### src/rtl/dma_burst_gen_if.sv
// Burst request / completion channel between the DMA burst generator (master)
// and the memory-side engine that accepts bursts and reports their completion (slave).
interface dma_burst_gen_if #(
  parameter int ADDR_WIDTH = 32,
  parameter int DATA_WIDTH = 64
);
  localparam int BPB = DATA_WIDTH / 8;

  logic                  req_valid_o;
  logic                  req_ready_i;
  logic [ADDR_WIDTH-1:0] req_addr_o;
  logic [7:0]            req_alen_o;
  logic [2:0]            req_size_o;
  logic [BPB-1:0]        req_strb_o;
  logic                  cmpl_valid_i;
  logic                  cmpl_err_i;

  modport master (
    output req_valid_o, req_addr_o, req_alen_o, req_size_o, req_strb_o,
    input  req_ready_i, cmpl_valid_i, cmpl_err_i
  );

  modport slave (
    input  req_valid_o, req_addr_o, req_alen_o, req_size_o, req_strb_o,
    output req_ready_i, cmpl_valid_i, cmpl_err_i
  );
endinterface

### src/rtl/dma_burst_gen.sv
// Splits a (base, length) transfer into AXI-style bursts that never cross a 4 KB
// boundary, limiting the number of outstanding bursts and draining them on stop.
module dma_burst_gen #(
  parameter int ADDR_WIDTH   = 32,
  parameter int DATA_WIDTH   = 64,
  parameter int BYTES_WIDTH  = 32,
  parameter int MAX_BEATS    = 256,
  parameter int MAX_PEND     = 8,
  parameter int MAX_BURST_EN = 1
) (
  input  logic                       clk,
  input  logic                       rst_n,
  input  logic                       start_i,
  input  logic                       abort_i,
  input  logic [ADDR_WIDTH-1:0]      base_addr_i,
  input  logic [BYTES_WIDTH-1:0]     num_bytes_i,
  dma_burst_gen_if.master            bus,
  output logic                       busy_o,
  output logic                       done_o,
  output logic                       error_o,
  output logic [$clog2(MAX_PEND):0]  pend_o
);

  localparam int BPB = DATA_WIDTH / 8;
  localparam int SZ  = $clog2(BPB);
  localparam int PW  = $clog2(MAX_PEND) + 1;
  localparam int CAP = (MAX_BURST_EN != 0) ? MAX_BEATS : 1;

  typedef enum logic [1:0] {IDLE, ISSUE, DRAIN, DONE} state_t;

  state_t                 r_state;
  logic [ADDR_WIDTH-1:0]  r_addr;
  logic [BYTES_WIDTH-1:0] r_rem;
  logic                   r_valid;
  logic                   r_stop;
  logic                   r_busy;
  logic                   r_done;
  logic                   r_err;
  logic [7:0]             r_alen;
  logic [BPB-1:0]         r_strb;
  logic [PW-1:0]          r_pend;

  logic [11:0]            w_off;
  logic [BYTES_WIDTH-1:0] w_rem;
  logic [BYTES_WIDTH-1:0] w_rem_mod;
  logic [BYTES_WIDTH-1:0] w_rem_beats;
  logic [BYTES_WIDTH-1:0] w_bound_beats;
  logic [BYTES_WIDTH-1:0] w_beats;
  logic [BYTES_WIDTH-1:0] w_bytes;
  logic                   w_last;
  logic [BPB-1:0]         w_strb;
  logic                   w_hs;
  logic                   w_cmpl;
  logic                   w_cerr;
  logic                   w_stop;
  logic                   w_misalign;
  logic [PW-1:0]          w_pend_nxt;
  logic                   w_pend_ok;

  // In IDLE the burst is sized straight from the start inputs so the first
  // request can be presented the cycle after start.
  always_comb begin
    w_off         = (r_state == IDLE) ? base_addr_i[11:0] : r_addr[11:0];
    w_rem         = (r_state == IDLE) ? num_bytes_i : r_rem;
    w_rem_mod     = w_rem & BYTES_WIDTH'(BPB - 1);
    w_rem_beats   = (w_rem >> SZ) + BYTES_WIDTH'(w_rem_mod != '0);
    w_bound_beats = BYTES_WIDTH'((13'd4096 - {1'b0, w_off}) >> SZ);
    w_beats       = w_rem_beats;
    if (w_bound_beats < w_beats) w_beats = w_bound_beats;
    if (BYTES_WIDTH'(CAP) < w_beats) w_beats = BYTES_WIDTH'(CAP);
    w_bytes       = w_beats << SZ;
    w_last        = (w_beats == w_rem_beats);
    for (int unsigned i = 0; i < BPB; i++) begin
      w_strb[i] = !w_last || (w_rem_mod == '0) || (BYTES_WIDTH'(i) < w_rem_mod);
    end
  end

  always_comb begin
    w_misalign = (base_addr_i & ADDR_WIDTH'(BPB - 1)) != '0;
    w_hs       = r_valid & bus.req_ready_i;
    w_cmpl     = bus.cmpl_valid_i && (r_pend != '0);
    w_cerr     = bus.cmpl_valid_i & bus.cmpl_err_i;
    w_stop     = r_stop | abort_i | w_cerr;
    case ({w_hs, w_cmpl})
      2'b10:   w_pend_nxt = r_pend + PW'(1);
      2'b01:   w_pend_nxt = r_pend - PW'(1);
      default: w_pend_nxt = r_pend;
    endcase
    w_pend_ok  = w_pend_nxt < PW'(MAX_PEND);
  end

  always_ff @(posedge clk or negedge rst_n) begin
    if (!rst_n) r_pend <= '0;
    else        r_pend <= w_pend_nxt;
  end

  always_ff @(posedge clk or negedge rst_n) begin
    if (!rst_n) begin
      r_state <= IDLE;
      r_addr  <= '0;
      r_rem   <= '0;
      r_valid <= 1'b0;
      r_stop  <= 1'b0;
      r_busy  <= 1'b0;
      r_done  <= 1'b0;
      r_err   <= 1'b0;
      r_alen  <= '0;
      r_strb  <= '0;
    end else begin
      r_done <= 1'b0;
      case (r_state)
        IDLE: begin
          if (start_i) begin
            r_addr <= base_addr_i;
            r_rem  <= num_bytes_i;
            r_err  <= w_misalign;
            r_stop <= 1'b0;
            r_busy <= 1'b1;
            if (w_misalign || (num_bytes_i == '0)) begin
              r_state <= DONE;
              r_done  <= 1'b1;
            end else begin
              r_state <= ISSUE;
              r_valid <= 1'b1;
              r_alen  <= 8'(w_beats - BYTES_WIDTH'(1));
              r_strb  <= w_strb;
            end
          end
        end
        ISSUE: begin
          if (w_cerr) r_err <= 1'b1;
          if (w_hs) begin
            r_valid <= 1'b0;
            r_addr  <= r_addr + ADDR_WIDTH'(w_bytes);
            r_rem   <= w_last ? '0 : r_rem - w_bytes;
            if (w_last || w_stop) r_state <= DRAIN;
          end else if (!r_valid) begin
            if (w_stop) begin
              r_state <= DRAIN;
            end else if (w_pend_ok) begin
              r_valid <= 1'b1;
              r_alen  <= 8'(w_beats - BYTES_WIDTH'(1));
              r_strb  <= w_strb;
            end
          end else if (abort_i || w_cerr) begin
            // A presented request must still complete its handshake before stopping.
            r_stop <= 1'b1;
          end
        end
        DRAIN: begin
          if (w_cerr) r_err <= 1'b1;
          if (w_pend_nxt == '0) begin
            r_state <= DONE;
            r_done  <= 1'b1;
          end
        end
        DONE: begin
          r_state <= IDLE;
          r_busy  <= 1'b0;
        end
        default: r_state <= IDLE;
      endcase
    end
  end

  assign bus.req_valid_o = r_valid;
  assign bus.req_addr_o  = r_addr;
  assign bus.req_alen_o  = r_alen;
  assign bus.req_size_o  = 3'(SZ);
  assign bus.req_strb_o  = r_strb;
  assign busy_o          = r_busy;
  assign done_o          = r_done;
  assign error_o         = r_err;
  assign pend_o          = r_pend;

endmodule

### src/flat_wrapper.sv
// flat-port wrapper written by rule: the top's interface ports become plain ports
module dma_burst_gen_flat 
#(
  parameter int ADDR_WIDTH   = 32,
  parameter int DATA_WIDTH   = 64,
  parameter int BYTES_WIDTH  = 32,
  parameter int MAX_BEATS    = 256,
  parameter int MAX_PEND     = 8,
  parameter int MAX_BURST_EN = 1
)
  (clk, rst_n, start_i, abort_i, base_addr_i, num_bytes_i, busy_o, done_o, error_o, pend_o, bus_req_valid_o, bus_req_addr_o, bus_req_alen_o, bus_req_size_o, bus_req_strb_o, bus_req_ready_i, bus_cmpl_valid_i, bus_cmpl_err_i);
  dma_burst_gen_if #(.ADDR_WIDTH(ADDR_WIDTH), .DATA_WIDTH(DATA_WIDTH)) bus_i ();
  input  logic clk;
  input  logic rst_n;
  input  logic start_i;
  input  logic abort_i;
  input  logic [ADDR_WIDTH-1:0] base_addr_i;
  input  logic [BYTES_WIDTH-1:0] num_bytes_i;
  output logic busy_o;
  output logic done_o;
  output logic error_o;
  output logic [$clog2(MAX_PEND):0] pend_o;
  output wire logic [$bits(bus_i.req_valid_o)-1:0] bus_req_valid_o;
  output wire logic [$bits(bus_i.req_addr_o)-1:0] bus_req_addr_o;
  output wire logic [$bits(bus_i.req_alen_o)-1:0] bus_req_alen_o;
  output wire logic [$bits(bus_i.req_size_o)-1:0] bus_req_size_o;
  output wire logic [$bits(bus_i.req_strb_o)-1:0] bus_req_strb_o;
  input wire logic [$bits(bus_i.req_ready_i)-1:0] bus_req_ready_i;
  input wire logic [$bits(bus_i.cmpl_valid_i)-1:0] bus_cmpl_valid_i;
  input wire logic [$bits(bus_i.cmpl_err_i)-1:0] bus_cmpl_err_i;
  assign bus_req_valid_o = bus_i.req_valid_o;
  assign bus_req_addr_o = bus_i.req_addr_o;
  assign bus_req_alen_o = bus_i.req_alen_o;
  assign bus_req_size_o = bus_i.req_size_o;
  assign bus_req_strb_o = bus_i.req_strb_o;
  assign bus_i.req_ready_i = bus_req_ready_i;
  assign bus_i.cmpl_valid_i = bus_cmpl_valid_i;
  assign bus_i.cmpl_err_i = bus_cmpl_err_i;
  dma_burst_gen #(.ADDR_WIDTH(ADDR_WIDTH), .DATA_WIDTH(DATA_WIDTH), .BYTES_WIDTH(BYTES_WIDTH), .MAX_BEATS(MAX_BEATS), .MAX_PEND(MAX_PEND), .MAX_BURST_EN(MAX_BURST_EN)) u_core (.clk(clk), .rst_n(rst_n), .start_i(start_i), .abort_i(abort_i), .base_addr_i(base_addr_i), .num_bytes_i(num_bytes_i), .bus(bus_i), .busy_o(busy_o), .done_o(done_o), .error_o(error_o), .pend_o(pend_o));
endmodule
### config.mk
export PLATFORM = asap7
export DESIGN_NAME = dma_burst_gen_flat
export DESIGN_NICKNAME = d
export VERILOG_FILES = /design/src/rtl/dma_burst_gen_if.sv /design/src/rtl/dma_burst_gen.sv /design/src/flat_wrapper.sv
export SDC_FILE = /design/constraint.sdc
export NUM_CORES = 1
export LEC_CHECK = 0
export ABC_AREA = 1
export BUFFER_PORTS_ARGS = -buffer_cell BUFx2_ASAP7_75t_R
export CAP_MARGIN = 20
export CELL_PAD_IN_SITES_DETAIL_PLACEMENT = 0
export CELL_PAD_IN_SITES_GLOBAL_PLACEMENT = 1
export CORE_ASPECT_RATIO = 1.2
export CORE_UTILIZATION = 35
export CORNER = WC
export CTS_CLUSTER_SIZE = 24
export DETAILED_ROUTE_END_ITERATION = 10
export PLACE_DENSITY_LB_ADDON = 0.1
export SKIP_LAST_GASP = 1
export SYNTH_ARGS = -nofsm -noshare
export SYNTH_HDL_FRONTEND = slang
export SYNTH_SLANG_ARGS = --single-unit
export TNS_END_PERCENT = 50
### constraint.sdc
# times in ps, capacitances in fF
create_clock -name clk -period 2840 [get_ports clk]
set_input_delay 142 -clock clk [delete_from_list [all_inputs] [get_ports clk]]
set_output_delay 142 -clock clk [all_outputs]
set_load 1 [all_outputs]
# [Word level (Yosys, flattened, before mapping)]
# Index checks and enable logic that the tools add are counted.
[totals] register_bits=91 latchBits=0 ram_bits=0 rom_bits=0 in_bits=71 output_inout_bits=59 word_cells=140 n_memories=0
[op_classes] add_sub_neg=7 mul=0 div_mod_pow=0 magnitude_cmp=11 n_eq_ne=20 shifts=0 muxes=55 bitwise=4 reduce_logical=32
[ops] operator="two-way mux 32 bit" count=6
[ops] operator="one-hot mux 32 bit (2 select lines)" count=2
[ops] operator="two-way mux 8 bit" count=12
[ops] operator="logical NOT 32 bit" count=2
[ops] operator="nonzero test 32 bit" count=2
[ops] operator="two-way mux 30 bit" count=2
[ops] operator="adder 32 bit" count=1
[ops] operator="equality test 32 x 30 -> 1 bit" count=1
[ops] operator="< comparator 29 x 32 -> 1 bit" count=1
[ops] operator="< comparator 9 x 32 -> 1 bit (first input constant)" count=1
[ops] operator="one-hot mux 8 bit (2 select lines)" count=2
[ops] operator="subtractor 32 bit" count=1
[ops] operator="adder 29 x 1 -> 30 bit" count=1
[ops] operator="two-way mux 1 bit" count=16
[ops] operator="two-way mux 2 bit" count=7
[ops] operator="subtractor 13 x 12 -> 14 bit (first input constant)" count=1
[ops] operator="logical OR 1 bit" count=12
[ops] operator="< comparator 3 bit (first input constant)" count=4
[ops] operator="two-way mux 12 bit" count=1
[ops] operator="!= test 2 x 1 -> 1 bit (second input constant)" count=6
[ops] operator="!= test 2 bit (second input constant)" count=5
[ops] operator="one-hot mux 1 bit (2 select lines)" count=5
[ops] operator="AND reduction 5 bit" count=2
[ops] operator="AND reduction 3 bit" count=3
[ops] operator="other kinds (23)" count=33

# [Logic depth before layout (Yosys ltp)]
# Gate-level depths: netlist of the first run.
[logic_depth] ltp_word=17 depth_mapped=37 mapped_depth_nobuf=34

# [Least setup slack after synthesis of the first run]
# OpenSTA, ideal clock, no wires.
[synth_timing] kind="register -> register" startpoint="register u_core.r_state[0]" endpoint="register u_core.r_rem[21]" setup_time_ps=37.1 arrival_time_ps=1198.4 required_time_ps=2802.9 setup_slack_ps=1604.5 path_stages_with_launch=31 n_path_buf=2 synth_period_minus_slack_ps=1235.5 path_cell_list="DFFASRHQNx1 -> BUFx4f -> BUFx6f -> AOI21x1 -> INVx1 -> OAI21x1 -> NOR2x1 -> NAND3x2 -> NOR3x2 -> NAND2x1 -> XNOR2x2 -> INVx1 -> NOR2x1 -> NOR2x1 -> AOI21x1 -> INVx2 -> NOR2x1 -> AO21x2 -> AND2x2 -> AOI21x1 -> NOR2x1 -> NAND2x2 -> FAx1 -> NOR2x1 -> OA21x2 -> AOI21x1 -> OR2x2 -> AND2x2 -> AOI21x1 -> NAND2x1 -> AOI21x1"
[synth_via] elab_chain_len=12 word_cells_on_any_way=20 classes_between="add/sub (3); order compare (2); eq/ne (4); mux (7); reduce/logical (4)"
[synth_lines] element="start, declared" line="dma_burst_gen.sv:31" rtl="state_t r_state;"
[synth_lines] element="start signal, assigned" line="dma_burst_gen.sv:99" rtl="r_state <= IDLE;"
[synth_lines] element="start signal, assigned" line="dma_burst_gen.sv:120" rtl="r_state <= DONE;"
[synth_lines] element="start signal, assigned" line="dma_burst_gen.sv:123" rtl="r_state <= ISSUE;"
[synth_lines] element="logical NOT 2 bit" line="dma_burst_gen.sv:63, dma_burst_gen.sv:64, dma_burst_gen.sv:111"
[synth_lines] element="two-way mux 32 bit" line="dma_burst_gen.sv:64" rtl="w_rem = (r_state == IDLE) ? num_bytes_i : r_rem;"
[synth_lines] element="nonzero test 32 bit" line="dma_burst_gen.sv:66" rtl="w_rem_beats = (w_rem >> SZ) + BYTES_WIDTH'(w_rem_mod != '0);"
[synth_lines] element="adder 29 x 1 -> 30 bit" line="dma_burst_gen.sv:66"
[synth_lines] element="< comparator 29 x 32 -> 1 bit" line="dma_burst_gen.sv:69" rtl="if (w_bound_beats < w_beats) w_beats = w_bound_beats;"
[synth_lines] element="two-way mux 30 bit" line="dma_burst_gen.sv:69"
[synth_lines] element="< comparator 9 x 32 -> 1 bit" line="dma_burst_gen.sv:70" rtl="if (BYTES_WIDTH'(CAP) < w_beats) w_beats = BYTES_WIDTH'(CAP);"
[synth_lines] element="two-way mux 30 bit" line="dma_burst_gen.sv:70"
[synth_lines] element="subtractor 32 bit / equality test 32 x 30 -> 1 bit (equally long branches)" line="dma_burst_gen.sv:135, dma_burst_gen.sv:72"
[synth_lines] element="two-way mux 32 bit" line="dma_burst_gen.sv:135" rtl="r_rem <= w_last ? '0 : r_rem - w_bytes;"
[synth_lines] element="two-way mux 32 bit" line="dma_burst_gen.sv:132" rtl="if (w_hs) begin"
[synth_lines] element="one-hot mux 32 bit (2 select lines)" line="dma_burst_gen.sv:111" rtl="case (r_state)"
[synth_lines] element="end signal, assigned" line="dma_burst_gen.sv:115" rtl="r_rem <= num_bytes_i;"
[synth_lines] element="end signal, assigned" line="dma_burst_gen.sv:135"
[synth_lines] element="end, declared" line="dma_burst_gen.sv:33" rtl="logic [BYTES_WIDTH-1:0] r_rem;"
# Several ways; a longest one is shown, not always the timed one. The select of a mux whose other input is x is not followed.
# A chain may end at the register's enable or synchronous reset.

# [Worst setup path after layout of the first run]
[layout_timing] startpoint="register u_core.r_state[0]" endpoint="register u_core.r_rem[13]"
# The elaborated chain is that of the path after synthesis.

==> out/summary.txt, run 1 <==
Status: complete, no violations
Worst-path clk slew: 29 ps
Worst Path Max Fanout: 33
Port bufs: 126
Drt pass-1 iters: 3
Count leader, synth: INVx1
Routed wl M4: 259 um
Final Hold Fails: 0
DRT antenna net count: 0
Skew-Pair Late Insertion Delay: 84 ps
Sink Count: 91
Netlist cell types: 45
Synth area leaders: DFFASRHQNx1, OAI21x1, NAND2x1
Slew HR: 0.170
RR Startpoint: u_core.r_state[0]
CTS H-Tree Depth: 3
Cts bufs inserted: 9
Crit path capture: u_core.r_rem[13]
Max Buffers Root-to-Sink: 2
Worst EP arrival: 1678 ps
Grt ovf: 0
Via density: 7.10
Hold Crit Class: primary input to async pin
Wirelength per Cell: 2.54 um
Crit Reg-Reg Endpoint: u_core.r_rem[13]
Crit path max-delay family: simple AND/OR/NAND/NOR gates
Worst endpoint required time: 2887 ps
Setup TNS after final layout: 0 ps
CP peak stage delay: 125 ps
Slowest CP cell: NAND2x2
Fin crit share: 0.574
Die H: 25.7 um
Largest net degree at the start of global routing: 78
Crit. path cell count: 30
Startpoint types: flip-flop
Tmin final: 1631 ps
Die Footprint: 558 um^2
Crit path top cell by count: NAND2x1
CTS tree: built
Area share of the largest cell type after synthesis: 0.211
Initial Util: 0.354
Number of remaining DRC errors: 0
List of most frequent post-synthesis cells: INVx1, NAND2x1, NOR2x1, OAI21x1, AOI21x1
Number of max-cap violations: 0
Nets: 1722
Worst path bufs/invs: 4
Area growth, synth to finish: 10.6%
Via count: 13000
Post-Syn Area: 164 um^2
First-pass GRT wire length: 6950 um
Root Buffer: BUFx8
N_diodes: 0
Synth Flop Type: DFFASRHQNx1
Row count: 87
Kind of critical path: flip-flop to flip-flop
Core ar.: 463 um^2
Wire length on M2: 1890 um
Vias in the first global route: 11900
Final setup viols: 0
Seq cells post-synth: 91
R2R setup slack: 1209 ps
Post-Synthesis Cells: 1459
Final wirelength: 4640 um
Setup Skew: 6.38 ps
Slew Viols, Final: 0
FF-to-FF path depth: 30
Share of cells above drive strength 1: 0.225
Post-Syn Area per Cell: 0.112 um^2
Postcts setup bufs: 0
M3 routed WL: 2420 um
DR iter-0 viols: 223
Ys Warns: 1
Max Fclk: 0.613 GHz
Die W: 21.7 um
CP endpoint kind: flip-flop
CP startpoint: u_core.r_state[0]
RSZ-0062 raised after global routing: no
Area leader, netlist: DFFASRHQNx1
Post-synthesis sequential area ratio: 0.211
CTS resizes: 0
Tot GR Track Use: 0.100
Hold_buf cts: 0
Synth async-reset ratio: 1.00
IO Pins: 130
Routability Congestion: 0.582
HPWL Detailed: 3790 um
Slew @ Worst Pin: 266 ps
layout by cell type, fill, tap and decap left out, types with 4 or more instances in the layout:
cell type / netlist / final
INVx2: 6 / 7
NOR3x1: 12 / 12
OAI22x1: 4 / 4
AND4x1: 19 / 19
NAND2x1: 175 / 175
NOR2x2: 7 / 7
AO22x1: 8 / 8
OAI21x1: 138 / 138
TIEHIx1: 1 / 93
AOI21x1: 113 / 113
XNOR2x2: 6 / 6
AND2x2: 61 / 61
FAx1: 4 / 4
OR2x2: 5 / 5
INVx1: 268 / 266
BUFx8: 0 / 10
AOI22x1: 16 / 16
NAND3x2: 4 / 4
OA21x2: 60 / 60
NAND2x2: 14 / 14
BUFx2: 33 / 130
AND3x1: 34 / 34
AO21x1: 83 / 83
NOR2x1: 145 / 145
NAND3x1: 40 / 40
AND5x1: 16 / 16
DFFASRHQNx1: 91 / 91
XOR2x2: 40 / 40
OR3x1: 13 / 13
flip-flops by register name, summed over array words and instances, names as in the netlist, 2 cells and up:
signal,cells
u_core.r_state,2
u_core.pend_o,4
u_core.bus.req_alen_o,8
u_core.bus.req_strb_o,8
u_core.bus.req_addr_o,32
u_core.r_rem,32
final cells by class:
cell class / instances / area [um^2]
repair buffers: 134 / 9.97
clock buffers: 11 / 1.82
flip-flops and latches: 91 / 34.5
well taps: 174 / 5.07
multi-input cells: 1041 / 113
clock inverters: 4 / 0.627
tie cells: 94 / 4.11
fillers: 2600 / 282
inverters: 276 / 12.3
worst min path at each step:
stage          slack (ps)                         to  depth (start not counted)
4_1_cts                80  u_core.bus.req_addr_o[29]                          1
2_1_floorplan          79   u_core.bus.req_alen_o[3]                          1
5_1_grt                77  u_core.bus.req_addr_o[29]                          1
3_3_place_gp           82   u_core.bus.req_alen_o[3]                          1
3_5_place_dp           84   u_core.bus.req_alen_o[2]                          1
6_report               79  u_core.bus.req_addr_o[29]                          1
metrics by stage:
| step | utilization | cell area [um^2] | setup slack (ps) | hold slack (ps) | instances |
|---|---|---|---|---|---|
| CTS | 0.391 | 181 | 1217 | 79.6 | 1825 |
| detailed placement | 0.386 | 179 | 1225 | 83.9 | 1810 |
| global route | 0.391 | 181 | 1142 | 76.7 | 1825 |
| floorplan | - | 168 | 1604 | 79.1 | 1551 |
| global placement | 0.386 | 179 | 1234 | 82.5 | 1810 |
| finish | 0.391 | 181 | 1209 | 79.3 | 1825 |
layer usage:
layer,up-vias,track usage,part of all wire
M7,-,0,0
M6,0,0,0
M5,0,0.0165,0.016
M4,72,0.0216,0.056
M3,505,0.213,0.52
M2,7388,0.231,0.41
M1,4993,-,-
cells by family after synthesis:
group / after synthesis / share of synthesized area
compound gates: 436 / 0.296
fa+ha+maj: 7 / 0.00739
other cells: 2 / 0.000534
xor+xnor: 48 / 0.0472
simple gates: 550 / 0.337
buf+inv: 325 / 0.101
flops: 91 / 0.211
Power of run 1 is left out: the tool's default activity adds up to more than one toggle a clock period on the data nets, which glitch-free logic cannot reach.
==> inputs of run 2 (changes only) <==
ABC_AREA = 0   (was 1)
clock period = 1590 ps   (was 2840 ps; I/O delays follow)
==> run 2 against run 1 <==
  * Die area down 9.3%
  * Setup slack worse by 1100 ps
  * Fmax up 11%
  * Sequential share of layout area up 2.6 points
  * Cell count down 16%
  * Design area down 12%
  * Hold slack worse by 51 ps
  * Routed wire length down 1.8%
  * Synthesized cell count down 16%
==> out/summary.txt, run 2 <==
Setup TNS after final layout: 0 ps
Worst-path clk slew: 29 ps
Slew @ Worst Pin: 242 ps
N_diodes: 0
Nets: 1432
Kind of critical path: flip-flop to flip-flop
Area leader, netlist: DFFASRHQNx1
Main combinational cell family by area after synthesis: simple AND/OR/NAND/NOR gates
Vias in the first global route: 11300
Initial Util: 0.356
Setup Skew: 6.80 ps
Final setup viols: 0
Worst path bufs/invs: 1
CP Cell Sequence: BUFx5 -> AND4x1 -> AO21x1 -> NAND2x1 -> OR3x2 -> OR3x1 -> OA211x2 -> OA221x2 -> NAND3x1 -> AO221x1 -> OA211x2 -> OR2x2 -> AOI21x1 -> OR3x1 -> FAx1 -> MAJx2 -> AO21x1 -> AO221x1 -> OR4x1 -> AND3x2 -> AND5x1 -> OR4x1
R2R setup slack: 121 ps
Share of cells above drive strength 1: 0.299
Static Leakage: 1480 nW
Skew-Pair Late Insertion Delay: 84 ps
Worst endpoint required time: 1645 ps
Grt ovf: 0
Die H: 24.5 um
CP startpoint: u_core.r_state[0]
DR iter-0 viols: 351
Wirelength per Cell: 2.99 um
Crit path max-delay family: simple AND/OR/NAND/NOR gates
Uppermost routed layer: M7
CTS tree: built
M3 routed WL: 2280 um
Pwr dens: 4370 nW/um^2
Fin crit share: 0.924
Seq cells post-synth: 91
Number of remaining DRC errors: 0
CP peak stage delay: 148 ps
Compound-gate portion of the synthesized area: 0.286
Post-Syn Area per Cell: 0.121 um^2
Post-synthesis sequential area ratio: 0.234
Adder-cell share of the synthesized area: 0.0171
Post-Syn Area: 147 um^2
Die Footprint: 507 um^2
Core ar.: 414 um^2
Postcts setup bufs: 0
Ys Warns: 1
Hold WS: 28.4 ps
Dpl ws: 159 ps
CP endpoint kind: flip-flop
Die W: 20.7 um
Row count: 82
Crit. path cell count: 22
Most frequent cells in the layout: BUFx2, INVx1, AO21x1
First-pass GRT wire length: 6710 um
Root Buffer: BUFx8
Area share of the largest cell type after synthesis: 0.234
Wire length on M2: 1810 um
Routability Congestion: 0.609
Commonest non-fill, non-tap cell in the layout: BUFx2
Final Util: 0.385
Slew Viols, Final: 0
Area growth, synth to finish: 8.37%
Port bufs: 126
HPWL Detailed: 3450 um
RSZ-0062 raised after global routing: no
Hold_buf cts: 0
Netlist cell types: 54
Hold Crit Class: primary input to async pin
Synth async-reset ratio: 1.00
Tmin final: 1469 ps
Cts bufs inserted: 9
Worst Path Max Fanout: 41
Crit Reg-Reg Endpoint: u_core.r_rem[31]
Crit path capture: u_core.r_rem[31]
Via density: 8.22
VDD IR max: 0.00111 V
Final wirelength: 4560 um
FF-to-FF path depth: 22
Min setup slack post-route: 121 ps
Simple-gate portion of the synthesized area: 0.302
CTS H-Tree Depth: 3
Final Hold Fails: 0
Synth Flop Type: DFFASRHQNx1
Post-route cell area: 159 um^2
Max Fclk: 0.681 GHz
Worst EP arrival: 1524 ps
Post-Synthesis Cells: 1221
DRT antenna net count: 0
Fraction of synthesized cell area in xor and xnor cells: 0.0548
Count leader, synth: INVx1
Number of max-cap violations: 0
Max Buffers Root-to-Sink: 2
CTS resizes: 0
Startpoint types: flip-flop
Sink Count: 91
List of most frequent post-synthesis cells: INVx1, AO21x1, DFFASRHQNx1, AND3x1, BUFx2
Via count: 12500
Tot GR Track Use: 0.107
Slowest CP cell: DFFASRHQNx1
Drt pass-1 iters: 4
Status: complete, no violations
IO Pins: 130
Routed wl M4: 367 um
RR Startpoint: u_core.r_state[0]
Slew HR: 0.245
Largest net degree at the start of global routing: 52
Synth area leaders: DFFASRHQNx1, AO21x1, AND3x1
DP Area: 157 um^2
FILL cells: 2304
## run 2: cells by family after synthesis
| logic type | count (synthesis) |
|---|---|
| AO/OA/AOI/OAI | 359 |
| XOR/XNOR | 50 |
| adder cells (fa/ha/maj) | 17 |
| buffers and inverters | 237 |
| flip-flops | 91 |
| other | 2 |
| AND/OR/NAND/NOR | 465 |
## run 2: where the power goes
group / leakage (nW) / switching (W) / internal (W)
sequential: 228 / 0.0000346 / 0.0000893
combinational: 1210 / 0.000287 / 0.000242
clock: 45.9 / 0.0000228 / 0.0000194
total: 1480 / 0.000345 / 0.000351
## run 2: routing by layer
metal  track usage  vias up
M2           0.247     7170
M3           0.224      701
M4          0.0255      104
M5          0.0206        2
M6               0        2
M7               0        -
M1               -     4562
## run 2: worst min path at each step
stage	slack, ps	to	cells after the start
after floorplan	51	u_core.bus.req_addr_o[0]	0
after global placement	81	u_core.r_stop	1
after detailed placement	82	u_core.bus.req_strb_o[0]	1
after CTS	30	u_core.bus.req_addr_o[12]	3
after global routing	24	u_core.bus.req_strb_o[0]	1
final	28	u_core.bus.req_strb_o[0]	1
## run 2: stage by stage
step                      cells  total power, W
after global routing       1526        0.000725
after CTS                  1526        0.000697
after detailed placement   1510        0.000653
final                      1526        0.000697
after floorplan            1313        0.000601
after global placement     1510        0.000653
## run 2: layout make-up
cell class,instances,area [um^2],area share
Clock buffer,10,1.78,0.0112
Tap cell,164,4.78,0.0300
Timing Repair Buffer,143,10.7,0.0670
Multi-Input combinational cell,891,97.2,0.609
Sequential cell,91,34.5,0.216
Inverter,127,5.55,0.0348
Clock inverter,6,0.889,0.00558
Tie cell,94,4.11,0.0258
(Power assumes the default switching activity.)
==> inputs of run 3 (changes only) <==
CELL_PAD_IN_SITES_DETAIL_PLACEMENT = default   (was 0)
CELL_PAD_IN_SITES_GLOBAL_PLACEMENT = default   (was 1)
PLACE_DENSITY_LB_ADDON = default   (was 0.1)
==> run 3 against run 2 <==
  * Via count is 0.38% lower
  * Total power is 1.2% lower
  * Setup slack better by 20 ps
  * Critical path depth stayed put
  * Largest power group unchanged
  * Critical endpoint unchanged
  * Routed wire length is 9.0% lower
  * Highest routed layer is now M5
  * Design area is 0.25% lower
  * Fmax is 1.4% higher
  * Sequential power hardly changed
  * Global-route usage is 0.93 points lower
==> out/summary.txt, run 3 (synthesis gave the netlist of run 2 again) <==
M3 routed WL: 2190 um
Initial Util: 0.356
HPWL Detailed: 3170 um
Commonest non-fill, non-tap cell in the layout: BUFx2
Pwr dens: 4330 nW/um^2
Nets: 1429
Row count: 82
CP Cell Sequence: NAND2x2 -> BUFx5 -> OR2x2 -> AND4x1 -> NAND3x2 -> OR3x1 -> OA211x2 -> OA221x2 -> NAND3x1 -> AO221x1 -> OA211x2 -> OR2x2 -> AOI21x1 -> OR3x1 -> FAx1 -> MAJx2 -> AO21x1 -> AO221x1 -> OR4x1 -> AND3x2 -> AND5x1 -> OR4x1
DP Area: 157 um^2
Internal power: 0.000349 W
CTS resizes: 0
DRT antenna net count: 0
Setup Skew: 6.63 ps
Static Leakage: 1470 nW
Post-route cell area: 159 um^2
RR Startpoint: u_core.r_state[0]
Setup TNS after final layout: 0 ps
VDD IR max: 0.00125 V
Worst Path Max Fanout: 39
Cts bufs inserted: 9
Tot GR Track Use: 0.0976
Routability Congestion: 0.593
Final Hold Fails: 0
Sw frac: 0.491
Final setup viols: 0
Area growth, synth to finish: 8.11%
Crit path max-delay family: simple AND/OR/NAND/NOR gates
N_diodes: 0
Sink Count: 91
Slowest CP cell: DFFASRHQNx1
Slew @ Worst Pin: 273 ps
Most frequent cells in the layout: BUFx2, INVx1, AO21x1
Dpl ws: 170 ps
CP peak stage delay: 124 ps
Via density: 8.20
Comb pwr share: 0.762
Grt ovf: 0
Power share of the clock group: 0.059
Power Total: 0.000689 W
Postcts setup bufs: 0
Final wirelength: 4150 um
Max Buffers Root-to-Sink: 2
CTS tree: built
Via count: 12500
Routed wl M4: 381 um
Status: complete, no violations
CP startpoint: u_core.r_state[0]
Port bufs: 126
Min setup slack post-route: 141 ps
Share of cells above drive strength 1: 0.297
Fin crit share: 0.911
FF-to-FF path depth: 22
R2R setup slack: 141 ps
Hold_buf cts: 0
Die H: 24.5 um
Worst-path clk slew: 29 ps
Die Footprint: 507 um^2
Vias in the first global route: 11200
Wirelength per Cell: 2.72 um
Post-placement cell count: 1507
DR iter-0 viols: 348
Worst EP arrival: 1502 ps
Root Buffer: BUFx8
Kind of critical path: flip-flop to flip-flop
Core ar.: 414 um^2
Max Fclk: 0.690 GHz
Die W: 20.7 um
CTS H-Tree Depth: 3
Worst path bufs/invs: 1
Hold Crit Class: primary input to flip-flop
Crit. path cell count: 22
Net Sw Power: 0.000338 W
CP endpoint kind: flip-flop
Finished Layout Cells: 1523
Crit path capture: u_core.r_rem[31]
Crit Reg-Reg Endpoint: u_core.r_rem[31]
Skew-Pair Late Insertion Delay: 84 ps
IO Pins: 130
Tmin final: 1449 ps
Number of max-cap violations: 0
Worst endpoint required time: 1643 ps
Wire length on M2: 1470 um
Startpoint types: flip-flop
RSZ-0062 raised after global routing: no
Drt pass-1 iters: 4
Slew HR: 0.147
Flop pwr share: 0.179
Number of remaining DRC errors: 0
First-pass GRT wire length: 6230 um
Slew Viols, Final: 0
Largest net degree at the start of global routing: 64
-- run 3: metal layers --
metal | up-vias | track usage | share of wire
M5 | 0 | 0.0207 | 0.025
M2 | 7027 | 0.211 | 0.35
M7 | - | 0 | 0
M4 | 95 | 0.0216 | 0.092
M3 | 815 | 0.217 | 0.53
M1 | 4556 | - | -
M6 | 0 | 0 | 0
-- run 3: worst min-delay path by stage --
| stage | depth (start not counted) | startpoint | slack (ps) | to |
|---|---|---|---|---|
| after CTS | 3 | base_addr_i[12] | 30 | u_core.bus.req_addr_o[12] |
| after detailed placement | 1 | u_core.r_stop | 81 | u_core.r_stop |
| final | 3 | base_addr_i[12] | 35 | u_core.bus.req_addr_o[12] |
| after global routing | 2 | num_bytes_i[0] | 30 | u_core.r_rem[0] |
| after floorplan | 0 | rst_n | 51 | u_core.bus.req_addr_o[0] |
| after global placement | 1 | u_core.r_stop | 80 | u_core.r_stop |
-- run 3: stage by stage --
step                      utilization  hold WS (ps)
after floorplan                     -          51.3
after global placement          0.378          79.8
after detailed placement        0.378          80.9
after CTS                       0.385          29.9
after global routing            0.385          30.4
final                           0.385          34.6
-- run 3: power groups by stage --
stage / Sequential, W / Clock [W] / Combinational [W]
6_report: 0.000123 / 0.0000407 / 0.000525
5_1_grt: 0.000125 / 0.0000429 / 0.000548
4_1_cts: 0.000123 / 0.0000410 / 0.000522
3_5_place_dp: 0.000124 / 0 / 0.000521
3_3_place_gp: 0.000124 / 0 / 0.000518
2_1_floorplan: 0.000111 / 0 / 0.000490
-- run 3: final cells by class --
| cell class | count | area (um^2) |
|---|---|---|
| sequential | 91 | 34.5 |
| tap | 164 | 4.78 |
| tie | 94 | 4.11 |
| fill | 2116 | 255 |
| clock inverter | 6 | 0.773 |
| clock buffer | 10 | 1.78 |
| inverter | 127 | 5.55 |
| timing repair buffer | 140 | 10.4 |
| multi-input combinational | 891 | 97.2 |
-- run 3: tightest hold or removal path, cell delays in order --
cell and delay (ps):
BUFx2 25, OAI22x1 18, AOI22x1 17
